`src/rtl/spi_frame_receiver.sv`:
```
// SPI slave receiver: oversamples sclk/cs_n/sdi in the clk domain, assembles a
// chip-select framed packet of NUM_WORDS x WORD_W bits and publishes it atomically.
module spi_frame_receiver #(
   parameter int unsigned WORD_W      = 16,
   parameter int unsigned NUM_WORDS   = 2,
   parameter int unsigned SAMPLE_EDGE = 0,
   parameter int unsigned MSB_FIRST   = 1
) (
   input  logic                          clk,
   input  logic                          reset,
   input  logic                          sclk,
   input  logic                          cs_n,
   input  logic                          sdi,
   output logic [WORD_W*NUM_WORDS-1:0]   words,
   output logic                          frame_valid,
   output logic                          frame_err,
   output logic                          busy,
   output logic [7:0]                    frame_cnt
);

   localparam int unsigned FRAME_BITS = WORD_W * NUM_WORDS;
   localparam int unsigned CW         = $clog2(FRAME_BITS + 1);
   localparam int unsigned PW         = $clog2(FRAME_BITS);
   localparam int unsigned BW         = $clog2(WORD_W);
   localparam int unsigned WIW        = (NUM_WORDS > 1) ? $clog2(NUM_WORDS) : 1;

   typedef enum logic [1:0] {WAIT_CS, IDLE, RECV, OVERRUN} state_t;

   state_t                  state;
   logic [2:0]              sclk_sr;
   logic [2:0]              cs_sr;
   logic [1:0]              sdi_sr;
   logic                    smp_q;
   logic                    bit_q;
   logic                    rise_q;
   logic                    fall_q;
   logic                    cs_hi_q;
   logic [FRAME_BITS-1:0]   shreg;
   logic [FRAME_BITS-1:0]   shreg_nx;
   logic [CW-1:0]           bit_cnt;
   logic [CW-1:0]           cnt_nx;
   logic [BW-1:0]           bit_idx;
   logic [BW-1:0]           bit_off;
   logic [WIW-1:0]          word_idx;
   logic [PW-1:0]           pos;
   logic                    sclk_edge;
   logic                    ovf;
   logic                    store;

   // Synchronizers, edge-detect stage and registered input events.
   // cs_n sync resets low so a select held through reset is never seen as a fresh fall.
   always_ff @(posedge clk) begin
      if (reset) begin
         sclk_sr <= '0;
         cs_sr   <= '0;
         sdi_sr  <= '0;
         smp_q   <= 1'b0;
         bit_q   <= 1'b0;
         rise_q  <= 1'b0;
         fall_q  <= 1'b0;
         cs_hi_q <= 1'b0;
      end else begin
         sclk_sr <= {sclk_sr[1:0], sclk};
         cs_sr   <= {cs_sr[1:0], cs_n};
         sdi_sr  <= {sdi_sr[0], sdi};
         smp_q   <= sclk_edge & ~cs_sr[1];
         bit_q   <= sdi_sr[1];
         rise_q  <= cs_sr[1] & ~cs_sr[2];
         fall_q  <= ~cs_sr[1] & cs_sr[2];
         cs_hi_q <= cs_sr[1];
      end
   end

   // Bit placement and the post-sample view of the frame used on completion.
   always_comb begin
      sclk_edge = (SAMPLE_EDGE != 0) ? (sclk_sr[1] & ~sclk_sr[2]) : (~sclk_sr[1] & sclk_sr[2]);
      ovf       = smp_q && (bit_cnt == CW'(FRAME_BITS));
      store     = smp_q && !ovf;
      bit_off   = (MSB_FIRST != 0) ? (BW'(WORD_W - 1) - bit_idx) : bit_idx;
      pos       = PW'(word_idx) * PW'(WORD_W) + PW'(bit_off);
      shreg_nx  = shreg;
      cnt_nx    = bit_cnt;
      if (store) begin
         shreg_nx[pos] = bit_q;
         cnt_nx        = bit_cnt + CW'(1);
      end
   end

   always_ff @(posedge clk) begin
      if (reset) begin
         state       <= WAIT_CS;
         words       <= '0;
         frame_valid <= 1'b0;
         frame_err   <= 1'b0;
         busy        <= 1'b0;
         frame_cnt   <= 8'd0;
         shreg       <= '0;
         bit_cnt     <= '0;
         bit_idx     <= '0;
         word_idx    <= '0;
      end else begin
         frame_valid <= 1'b0;
         frame_err   <= 1'b0;
         case (state)
            WAIT_CS: begin
               if (cs_hi_q) state <= IDLE;
            end
            IDLE: begin
               if (fall_q) begin
                  bit_cnt  <= '0;
                  bit_idx  <= '0;
                  word_idx <= '0;
                  busy     <= 1'b1;
                  state    <= RECV;
               end
            end
            RECV: begin
               if (store) begin
                  shreg   <= shreg_nx;
                  bit_cnt <= cnt_nx;
                  if (bit_idx == BW'(WORD_W - 1)) begin
                     bit_idx  <= '0;
                     word_idx <= word_idx + WIW'(1);
                  end else begin
                     bit_idx <= bit_idx + BW'(1);
                  end
               end
               // A bit arriving with the rising select is counted before judging the frame.
               if (rise_q) begin
                  state <= IDLE;
                  busy  <= 1'b0;
                  if (ovf) begin
                     frame_err <= 1'b1;
                  end else if (cnt_nx == CW'(FRAME_BITS)) begin
                     words       <= shreg_nx;
                     frame_valid <= 1'b1;
                     frame_cnt   <= frame_cnt + 8'd1;
                  end else if (cnt_nx != '0) begin
                     frame_err <= 1'b1;
                  end
               end else if (ovf) begin
                  state <= OVERRUN;
               end
            end
            OVERRUN: begin
               if (rise_q) begin
                  frame_err <= 1'b1;
                  busy      <= 1'b0;
                  state     <= IDLE;
               end
            end
            default: state <= WAIT_CS;
         endcase
      end
   end

endmodule

```
`config.mk`:
```
export PLATFORM = ihp-sg13g2
export DESIGN_NAME = spi_frame_receiver
export DESIGN_NICKNAME = d
export VERILOG_FILES = /design/src/rtl/spi_frame_receiver.sv
export SDC_FILE = /design/constraint.sdc
export NUM_CORES = 1
export LEC_CHECK = 0
export BUFFER_PORTS_ARGS = -buffer_cell sg13g2_buf_4
export CAP_MARGIN = 10
export CORE_MARGIN = 20
export CORE_UTILIZATION = 60
export CTS_CLUSTER_DIAMETER = 40
export CTS_CLUSTER_SIZE = 4
export DETAILED_ROUTE_END_ITERATION = 10
export PLACE_DENSITY = 0.81
export RECOVER_POWER = 50
export SYNTH_ARGS = -nofsm -noshare
export SYNTH_HDL_FRONTEND = slang
export SYNTH_SLANG_ARGS = --single-unit
```
`constraint.sdc`:
```
create_clock -name clk -period 1.8 [get_ports clk]
set_input_delay 0.27 -clock clk [delete_from_list [all_inputs] [get_ports clk]]
set_output_delay 0.27 -clock clk [all_outputs]
set_load 0.005 [all_outputs]
```
==> results.yml, run 1 <==
run_status:
  outcome: "finished, violations left"
  violations: "max-fanout violations"
cells_and_area:
  syn_to_final_growth_pct: 17.46
  nets: 799
  drive_gt1_share_pct: 4.602
  n_antenna_cell: 0
  post-route-util_pct: 74.31
  layout.cells.non_filler: 804
  fillCellCount: 715
cts:
  ctsResizeCount: 0
  clock-sinks: 100
  clk_pin_slew_ns: 0.04
  tritoncts: "built"
  clock_path_buffers: 2
  cts_buffers: 17
  clock_latency_ns: 0.34
  clockRootBuffer: "buf_4"
  cts_setup_buffers: 0
  hold_buffers: 0
  h-tree-depth: 4
sta:
  setup_viol: 0
  worst_pin_slew_ns: 0.3793
  worst_clock_skew_ns: 0.006677
  hold_viol_final: 0
  period_needed_ns: 1.680
  fin_tns_setup_ns: 0
  period_share_pct: 93.32
  grt_setup_unrepaired: "false"
  fmax_mhz: 595.3
  finalMaxSlewViolations: 0
  max_slew_margin_pct: 84.87
  finalWorstSetupSlack_ns: 0.1202
  drv_fanout: 1
setup_path:
  start_kind: "register"
  cp.required_ns: 2.01
  endpoint_kind: "register"
  worstPathArrival_ns: 1.88
  critical_path_class: "reg2reg"
  cp_max_fo: 7
synth:
  synth_top_area_cell: "dfrbpq_1"
  synth.top_cell.area_share_pct: 50.51
  ys_types: 31
  syn_inst: 624
  postSynthAreaPerCell_sq_um: 15.54
  synth-seq-cells: 100
  ys.warnings.count: 1
  netlist_area_sq_um: 9698
  yosysSeqAreaShare_pct: 50.51
  synth.area.top_cells: "dfrbpq_1 51%, nor3_1 14%, nor2_1 7.0%"
  synth_flop_cell: "dfrbpq_1"
floorplan:
  pin_count: 48
  die_w_um: 167.1
  initial_core_util_pct: 63.27
  nWellTaps: 0
  die-area_sq_um: 27930
  die_h_um: 167.1
  rows: 32
  coreArea_sq_um: 15330
power:
  power.density_nw_per_um2: 380.8
  leakage_nw: 290.4
  peakVddDrop_mv: 4.486
placed_design:
  placed_cells: 775
  dp_slack_ns: 0.1949
  gp_congestion: 0.4952
  port-buffer-count: 47
  dpl.hpwl_mm: 13.78
global_routing:
  grt_overflow: 0
  grt_pass1_vias: 4738
  grt_max_degree: 17
  antenna_found_initial: 0
  grt_pass1_wl_mm: 30.18
  grt_usage_pct: 9.066
hold_path:
  hold_path_class: "in2reg"
route:
  first_pass_iters: 5
  via_count: 4828
  vias_per_cell: 6.005
  wl_mm: 18.18
  drc: 0
  post_drt_wl_per_cell_um: 22.61
  antenna_left: 0
  drt_iter0_drc: 276
job:
  cap_violations: 0
[where the power goes]
group / total [mW] / switching, mW / internal (mW)
clock: 1.25 / 0.562 / 0.691
sequential: 3.01 / 0.00322 / 3.01
combinational: 0.0703 / 0.0541 / 0.0161
total: 4.34 / 0.619 / 3.72
[flip-flops by register name, indices dropped and copies added, names as in the netlist, 2 cells and up]
signal,flops
shreg,32
sdi_sr,2
cs_sr,3
bit_cnt,6
frame_cnt,8
bit_idx,4
state,2
words,32
sclk_sr,3
[through the flow]
| stage | cell area, sq um | power (mW) | hold WS (ns) |
|---|---|---|---|
| 4_1_cts | 11410 | 4.361 | 0.06532 |
| 2_1_floorplan | 10420 | 3.097 | 0.2332 |
| 5_1_grt | 11390 | 4.451 | 0.03979 |
| 6_report | 11390 | 4.338 | 0.08062 |
| 3_3_place_gp | 10950 | 3.114 | 0.2471 |
| 3_5_place_dp | 10950 | 3.116 | 0.2437 |
[cell type report]
type | instances | area (sq um) | share of cell area [%]
clock buffers | 17 | 391.9 | 3.441
clock inverters | 12 | 65.32 | 0.5734
inverters | 43 | 234.1 | 2.055
multi-input cells | 419 | 3877 | 34.04
flip-flops and latches | 100 | 4899 | 43.01
tie cells | 100 | 725.8 | 6.371
repair buffers | 113 | 1198 | 10.51
[cells in the final DEF (no fill, tap or decap), types with 17 or more instances in the layout]
cell,count
buf_1,54
tiehi,100
nor4_1,22
nor3_1,151
buf_8,17
inv_1,55
and3_1,18
a21oi_1,45
nor2_1,94
dfrbpq_1,100
dlygate4sd2_1,43
[cells by family (layout without fill, tap and decap cells)]
logic type / Yosys count / in the layout / share of synthesized area, %
and+or+nand+nor: 351 / 351 / 32.74
buffers and inverters: 104 / 185 / 9.373
DFF: 100 / 100 / 50.51
AOI/OAI and AO/OA: 60 / 60 / 5.912
muxes: 5 / 5 / 0.9355
xor gates and xnor gates: 3 / 3 / 0.4490
other: 1 / 100 / 0.07484
[path summary, 6_finish.rpt]
kind	endpoint	depth (start not counted)	slack (ns)	startpoint
max	words[20]	7	0.12	bit_cnt[1]
min	sclk_sr[0]	2	0.08	sclk
max reg2reg	words[20]	7	0.12	bit_cnt[1]
min reg2reg	bit_q	1	0.26	sdi_sr[1]
[synth_stat cells (all sizes together) (5+ instances only)]
cell	n
dfrbpq	100
and3	18
nand3b	7
o21ai	10
mux2	5
nor2b	13
a21oi	47
nand2	15
nor2	94
nand3	7
nor3	151
nand2b	7
nor4	23
inv	43
buf	61
[per-layer routing]
layer,GRT usage [%],up-vias,wire length [um]
Metal1,-,2448,-
Metal2,24.70,2154,9616
Metal3,12.50,224,7188
Metal4,0.6255,2,1358
Metal5,0,-,15
[critical path, cell delays in order, from the launching register on]
cell      delay (ns)
dfrbpq_1        0.24
and4_1          0.24
nand4_1         0.22
a21oi_1         0.33
buf_1           0.19
buf_1           0.17
nor2_1          0.07
nor3_1          0.09
Note: power is estimated with default switching activity, not from simulation.
==> inputs of run 2 (changes only) <==
Settings changed: BUFFER_PORTS_ARGS -buffer_cell sg13g2_buf_4 to -buffer_cell sg13g2_buf_2, SETUP_SLACK_MARGIN from default to 0.02.
==> run 2 against run 1 <==
Effect of this change: the run still ends with max-fanout violations unresolved; combinational power down 3.0%; die area did not move; clock power barely moved; via count fell by 2.8%; global-route usage decreased by 0.41 points; wire length shrank 3.3%; total power hardly changed; clock skew is 0.0019 ns lower; critical path type unchanged; largest cell class unchanged; highest routed layer is now Metal4.
==> results.yml, run 2 (synthesis gave the netlist of run 1 again) <==
cells_and_area:
  register_area_sq_um: 4899
  multi_input_area_sq_um: 3877
  nets: 799
  top_regs: "shreg: 32 flops, words: 32 flops, frame_cnt: 8 flops"
  fillCellCount: 754
  final_cell_mix: "151 x nor3_1, 108 x buf_1, 100 x dfrbpq_1, 100 x tiehi, 94 x nor2_1"
  n_antenna_cell: 0
  mostFrequentLayoutCell: "nor3_1"
  drive_gt1_share_pct: 3.234
  syn_to_final_growth_pct: 13.66
cts:
  clk_pin_slew_ns: 0.04
  tritoncts: "built"
  h-tree-depth: 4
  clock_path_buffers: 2
  clock_latency_ns: 0.34
  cts_setup_buffers: 0
  hold_buffers: 0
  clock-sinks: 100
  cts_buffers: 17
  ctsResizeCount: 0
  clockRootBuffer: "buf_4"
setup_path:
  max_stage_delay_ns: 0.24
  worstPathCellList: "and4_1, nand4_1, a21o_1, buf_1, buf_1, nor3_1, nor3_1"
  endpoint_kind: "register"
  critical_path_class: "reg2reg"
  crit_path_top_delay_cell: "a21o_1"
  cp.required_ns: 2.01
  r2r_setup_slack_ns: 0.20
  start_kind: "register"
  cp_max_fo: 7
  worstPathArrival_ns: 1.81
sta:
  period_share_pct: 88.62
  holdWs_ns: 0.08305
  grt_setup_unrepaired: "false"
  setup_viol: 0
  worst_clock_skew_ns: 0.004736
  fin_tns_setup_ns: 0
  worst_pin_slew_ns: 0.4016
  fmax_mhz: 626.9
  period_needed_ns: 1.595
  hold_viol_final: 0
  max_slew_margin_pct: 83.99
  finalMaxSlewViolations: 0
  drv_fanout: 1
placed_design:
  dpl.hpwl_mm: 13.69
  port-buffer-count: 47
  gp_congestion: 0.5006
route:
  wl_mm: 17.57
  vias_per_cell: 5.840
  drc: 0
  antenna_left: 0
  metal4_length_mm: 1.011
  post_drt_wl_per_cell_um: 21.86
  first_pass_iters: 5
  drt_iter0_drc: 315
  wl_metal3_mm: 7.210
  wl_metal2_mm: 9.350
  via_count: 4695
global_routing:
  grt_pass1_wl_mm: 28.80
  grt_max_degree: 17
  grt_pass1_vias: 4646
  grt_usage_pct: 8.661
  antenna_found_initial: 0
  grt_overflow: 0
power:
  peakVddDrop_mv: 5.111
  leakage_nw: 308.4
  power.density_nw_per_um2: 393.3
  power.total_mw: 4.335
run_status:
  outcome: "finished, violations left"
  violations: "max-fanout violations"
job:
  cap_violations: 0
hold_path:
  hold_path_class: "in2reg"
floorplan:
  nWellTaps: 0
  die_h_um: 167.1
  coreArea_sq_um: 15330
  rows: 32
  initial_core_util_pct: 63.27
  die_w_um: 167.1
  pin_count: 48
  die-area_sq_um: 27930
## run 2: cell count changes in the layout (fill, tap and decap cells not counted)
| cell | delta |
|---|---|
| buf_1 | +54 |
| dlygate4sd2_1 | -43 |
| buf_2 | -6 |
| buf_4 | -4 |
| buf_8 | -1 |
## run 2: path summary, 6_finish.rpt
path                                  from         to  cells after the start
worst max-delay path            bit_cnt[2]   words[5]                      7
worst min-delay path                   sdi  sdi_sr[0]                      2
worst max register to register  bit_cnt[2]   words[5]                      7
worst min register to register   sdi_sr[1]      bit_q                      1
## run 2: critical path: cells and delay by family, from the launching register on
| kind | cells | cell delay (ns) |
|---|---|---|
| buffers and inverters | 2 | 0.33 |
| flip-flops | 1 | 0.23 |
| AND/OR/NAND/NOR | 4 | 0.67 |
| AO/OA/AOI/OAI | 1 | 0.24 |
## run 2: layer usage
metal	track usage [%]	vias up	part of all wire [%]
Metal5	0	-	0
Metal3	12.68	189	41
Metal2	22.81	2057	53
Metal1	-	2449	-
Metal4	0.4170	0	5.8
## run 2: area by class of cell
type / count / area share (%)
inverter: 43 / 2.123
tie: 100 / 6.584
clock inverter: 12 / 0.5926
multi-input combinational: 419 / 35.18
sequential: 100 / 44.44
clock buffer: 17 / 3.556
timing repair buffer: 113 / 7.523
## run 2: report_power, final
group / internal (mW) / switching [mW]
combinational: 0.0142 / 0.0539
clock: 0.691 / 0.561
sequential: 3.01 / 0.00314
total: 3.72 / 0.618
## run 2: metrics by stage
stage / util (%) / instance area, sq um / instances / setup slack (ns)
3_5_place_dp: 69.51 / 10650 / 775 / 0.2576
2_1_floorplan: - / 10420 / 723 / 0.5271
6_report: 71.91 / 11020 / 804 / 0.2049
3_3_place_gp: 69.51 / 10650 / 775 / 0.3082
4_1_cts: 72.49 / 11110 / 804 / 0.2340
5_1_grt: 71.91 / 11020 / 804 / 0.08548
==> inputs of run 3 (changes only) <==
Settings changed: CORE_MARGIN 20 to 25.
==> run 3 against run 2 <==
Effect of this change: the flow still finishes with violations (max-fanout violations); cell count up 0.37%; count of clock-buffer cells in the layout unchanged; global-route usage down 0.72 points; sequential share of layout area down 0.10 points; clock power about the same; critical path depth unchanged; clock skew about the same; flip-flop and latch count unchanged; sequential power about the same; non-clock buffer count up 3.
==> results.yml, run 3 (synthesis gave the netlist of run 1 again) <==
setup_path:
  cp_max_fo: 8
  r2r_start: "bit_cnt[1]"
  start_kind: "register"
  r2r_setup_slack_ns: 0.23
  reg2reg_to: "words[4]"
  crit_path_top_delay_cell: "a21o_1"
  endpoint: "words[4]"
  critical_path_class: "reg2reg"
  cp.required_ns: 2.02
  worstPathCellList: "and4_1, nand4_1, a21o_1, buf_2, buf_1, nor3_1, nor3_1"
  startpoint: "bit_cnt[1]"
  max_stage_delay_ns: 0.24
  critPathMostFrequentCell: "nor3_1"
  endpoint_kind: "register"
  worstPathArrival_ns: 1.79
  r2r_cells: 7
sta:
  period_needed_ns: 1.575
  drv_fanout: 1
  fmax_mhz: 635.1
  setup_viol: 0
  worst_clock_skew_ns: 0.004573
  worst_pin_slew_ns: 0.4317
  finalMaxSlewViolations: 0
  period_share_pct: 87.48
  finalWorstSetupSlack_ns: 0.2254
  hold_viol_final: 0
  max_slew_margin_pct: 82.78
  grt_setup_unrepaired: "false"
  fin_tns_setup_ns: 0
route:
  wl_mm: 17.83
  wl_metal2_mm: 9.493
  wl_metal3_mm: 7.298
  antenna_left: 0
  via_count: 4757
  drt_iter0_drc: 341
  vias_per_cell: 5.895
  post_drt_wl_per_cell_um: 22.10
  metal4_length_mm: 1.023
  drc: 0
  first_pass_iters: 4
cells_and_area:
  drive_gt1_share_pct: 3.470
  final_cell_mix: "151 x nor3_1, 109 x buf_1, 100 x dfrbpq_1, 100 x tiehi, 94 x nor2_1"
  post-route-util_pct: 70.16
  layout.cells.non_filler: 807
  syn_to_final_growth_pct: 13.92
  n_antenna_cell: 0
  nets: 802
  top_regs: "shreg: 32 flops, words: 32 flops, frame_cnt: 8 flops"
  mostFrequentLayoutCell: "nor3_1"
cts:
  clockRootBuffer: "buf_4"
  h-tree-depth: 4
  clock-sinks: 100
  clock_path_buffers: 2
  ctsResizeCount: 0
  tritoncts: "built"
  cts_setup_buffers: 0
  hold_buffers: 0
  clk_pin_slew_ns: 0.04
  cts_buffers: 17
  clock_latency_ns: 0.34
run_status:
  violations: "max-fanout violations"
  outcome: "finished, violations left"
power:
  peakVddDrop_mv: 6.498
  power.density_nw_per_um2: 392.4
  leakage_nw: 331.0
floorplan:
  die_h_um: 177.1
  die-area_sq_um: 31380
  nWellTaps: 0
  initial_core_util_pct: 61.59
  die_w_um: 177.1
  coreArea_sq_um: 15750
  pin_count: 48
  rows: 33
global_routing:
  antenna_found_initial: 0
  grt_pass1_wl_mm: 29.19
  grt_max_degree: 17
  grt_pass1_vias: 4662
  grt_overflow: 0
  grt_usage_pct: 7.939
hold_path:
  hold_path_class: "in2reg"
placed_design:
  dpl.hpwl_mm: 13.80
  port-buffer-count: 47
  placed_cells: 778
  dp_slack_ns: 0.2429
  gp_congestion: 0.4895
job:
  cap_violations: 0
run 3: cell count changes in the layout (fill, tap and decap cells not counted):
cell,change
buf_2,+2
buf_1,+1
run 3: critical path: cells and delay by family (launching register included):
family                 cells  cell delay, ns
buffers and inverters      2            0.32
DFF                        1            0.23
AOI/OAI and AO/OA          1            0.24
and+or+nand+nor            4            0.65
run 3: stage by stage:
| step | hold slack (ns) | power (mW) | cell area (sq um) |
|---|---|---|---|
| floorplan | 0.2332 | 3.097 | 10420 |
| global placement | 0.2493 | 3.112 | 10680 |
| detailed placement | 0.2534 | 3.113 | 10680 |
| CTS | 0.05808 | 4.358 | 11140 |
| global route | 0.03926 | 4.464 | 11050 |
| finish | 0.08263 | 4.336 | 11050 |
run 3: where the power goes:
group          internal [mW]  switching, mW  total (mW)
clock network          0.691          0.562        1.25
logic                 0.0141         0.0532      0.0674
registers               3.01        0.00361        3.02
total                   3.72          0.619        4.34
run 3: area by class of cell:
cell class	instances	area, sq um
fill	792	4699
timing repair buffer	116	854.6
sequential	100	4899
multi-input combinational	419	3877
tie	100	725.8
clock buffer	17	391.9
clock inverter	12	65.32
inverter	43	234.1
run 3: worst min path at each step:
stage	start	endpoint	slack [ns]	cells past startpoint
6_report	sdi	sdi_sr[0]	0.08	2
5_1_grt	sdi	sdi_sr[0]	0.04	2
4_1_cts	sdi	sdi_sr[0]	0.06	2
3_5_place_dp	sdi_sr[1]	bit_q	0.25	1
3_3_place_gp	sdi_sr[0]	sdi_sr[1]	0.25	1
2_1_floorplan	sclk_sr[1]	smp_q	0.23	1
run 3: per-layer routing:
metal / part of all wire (%) / track usage [%]
Metal5: 0.090 / 0
Metal4: 5.7 / 0.3012
Metal3: 41 / 11.57
Metal2: 53 / 20.99
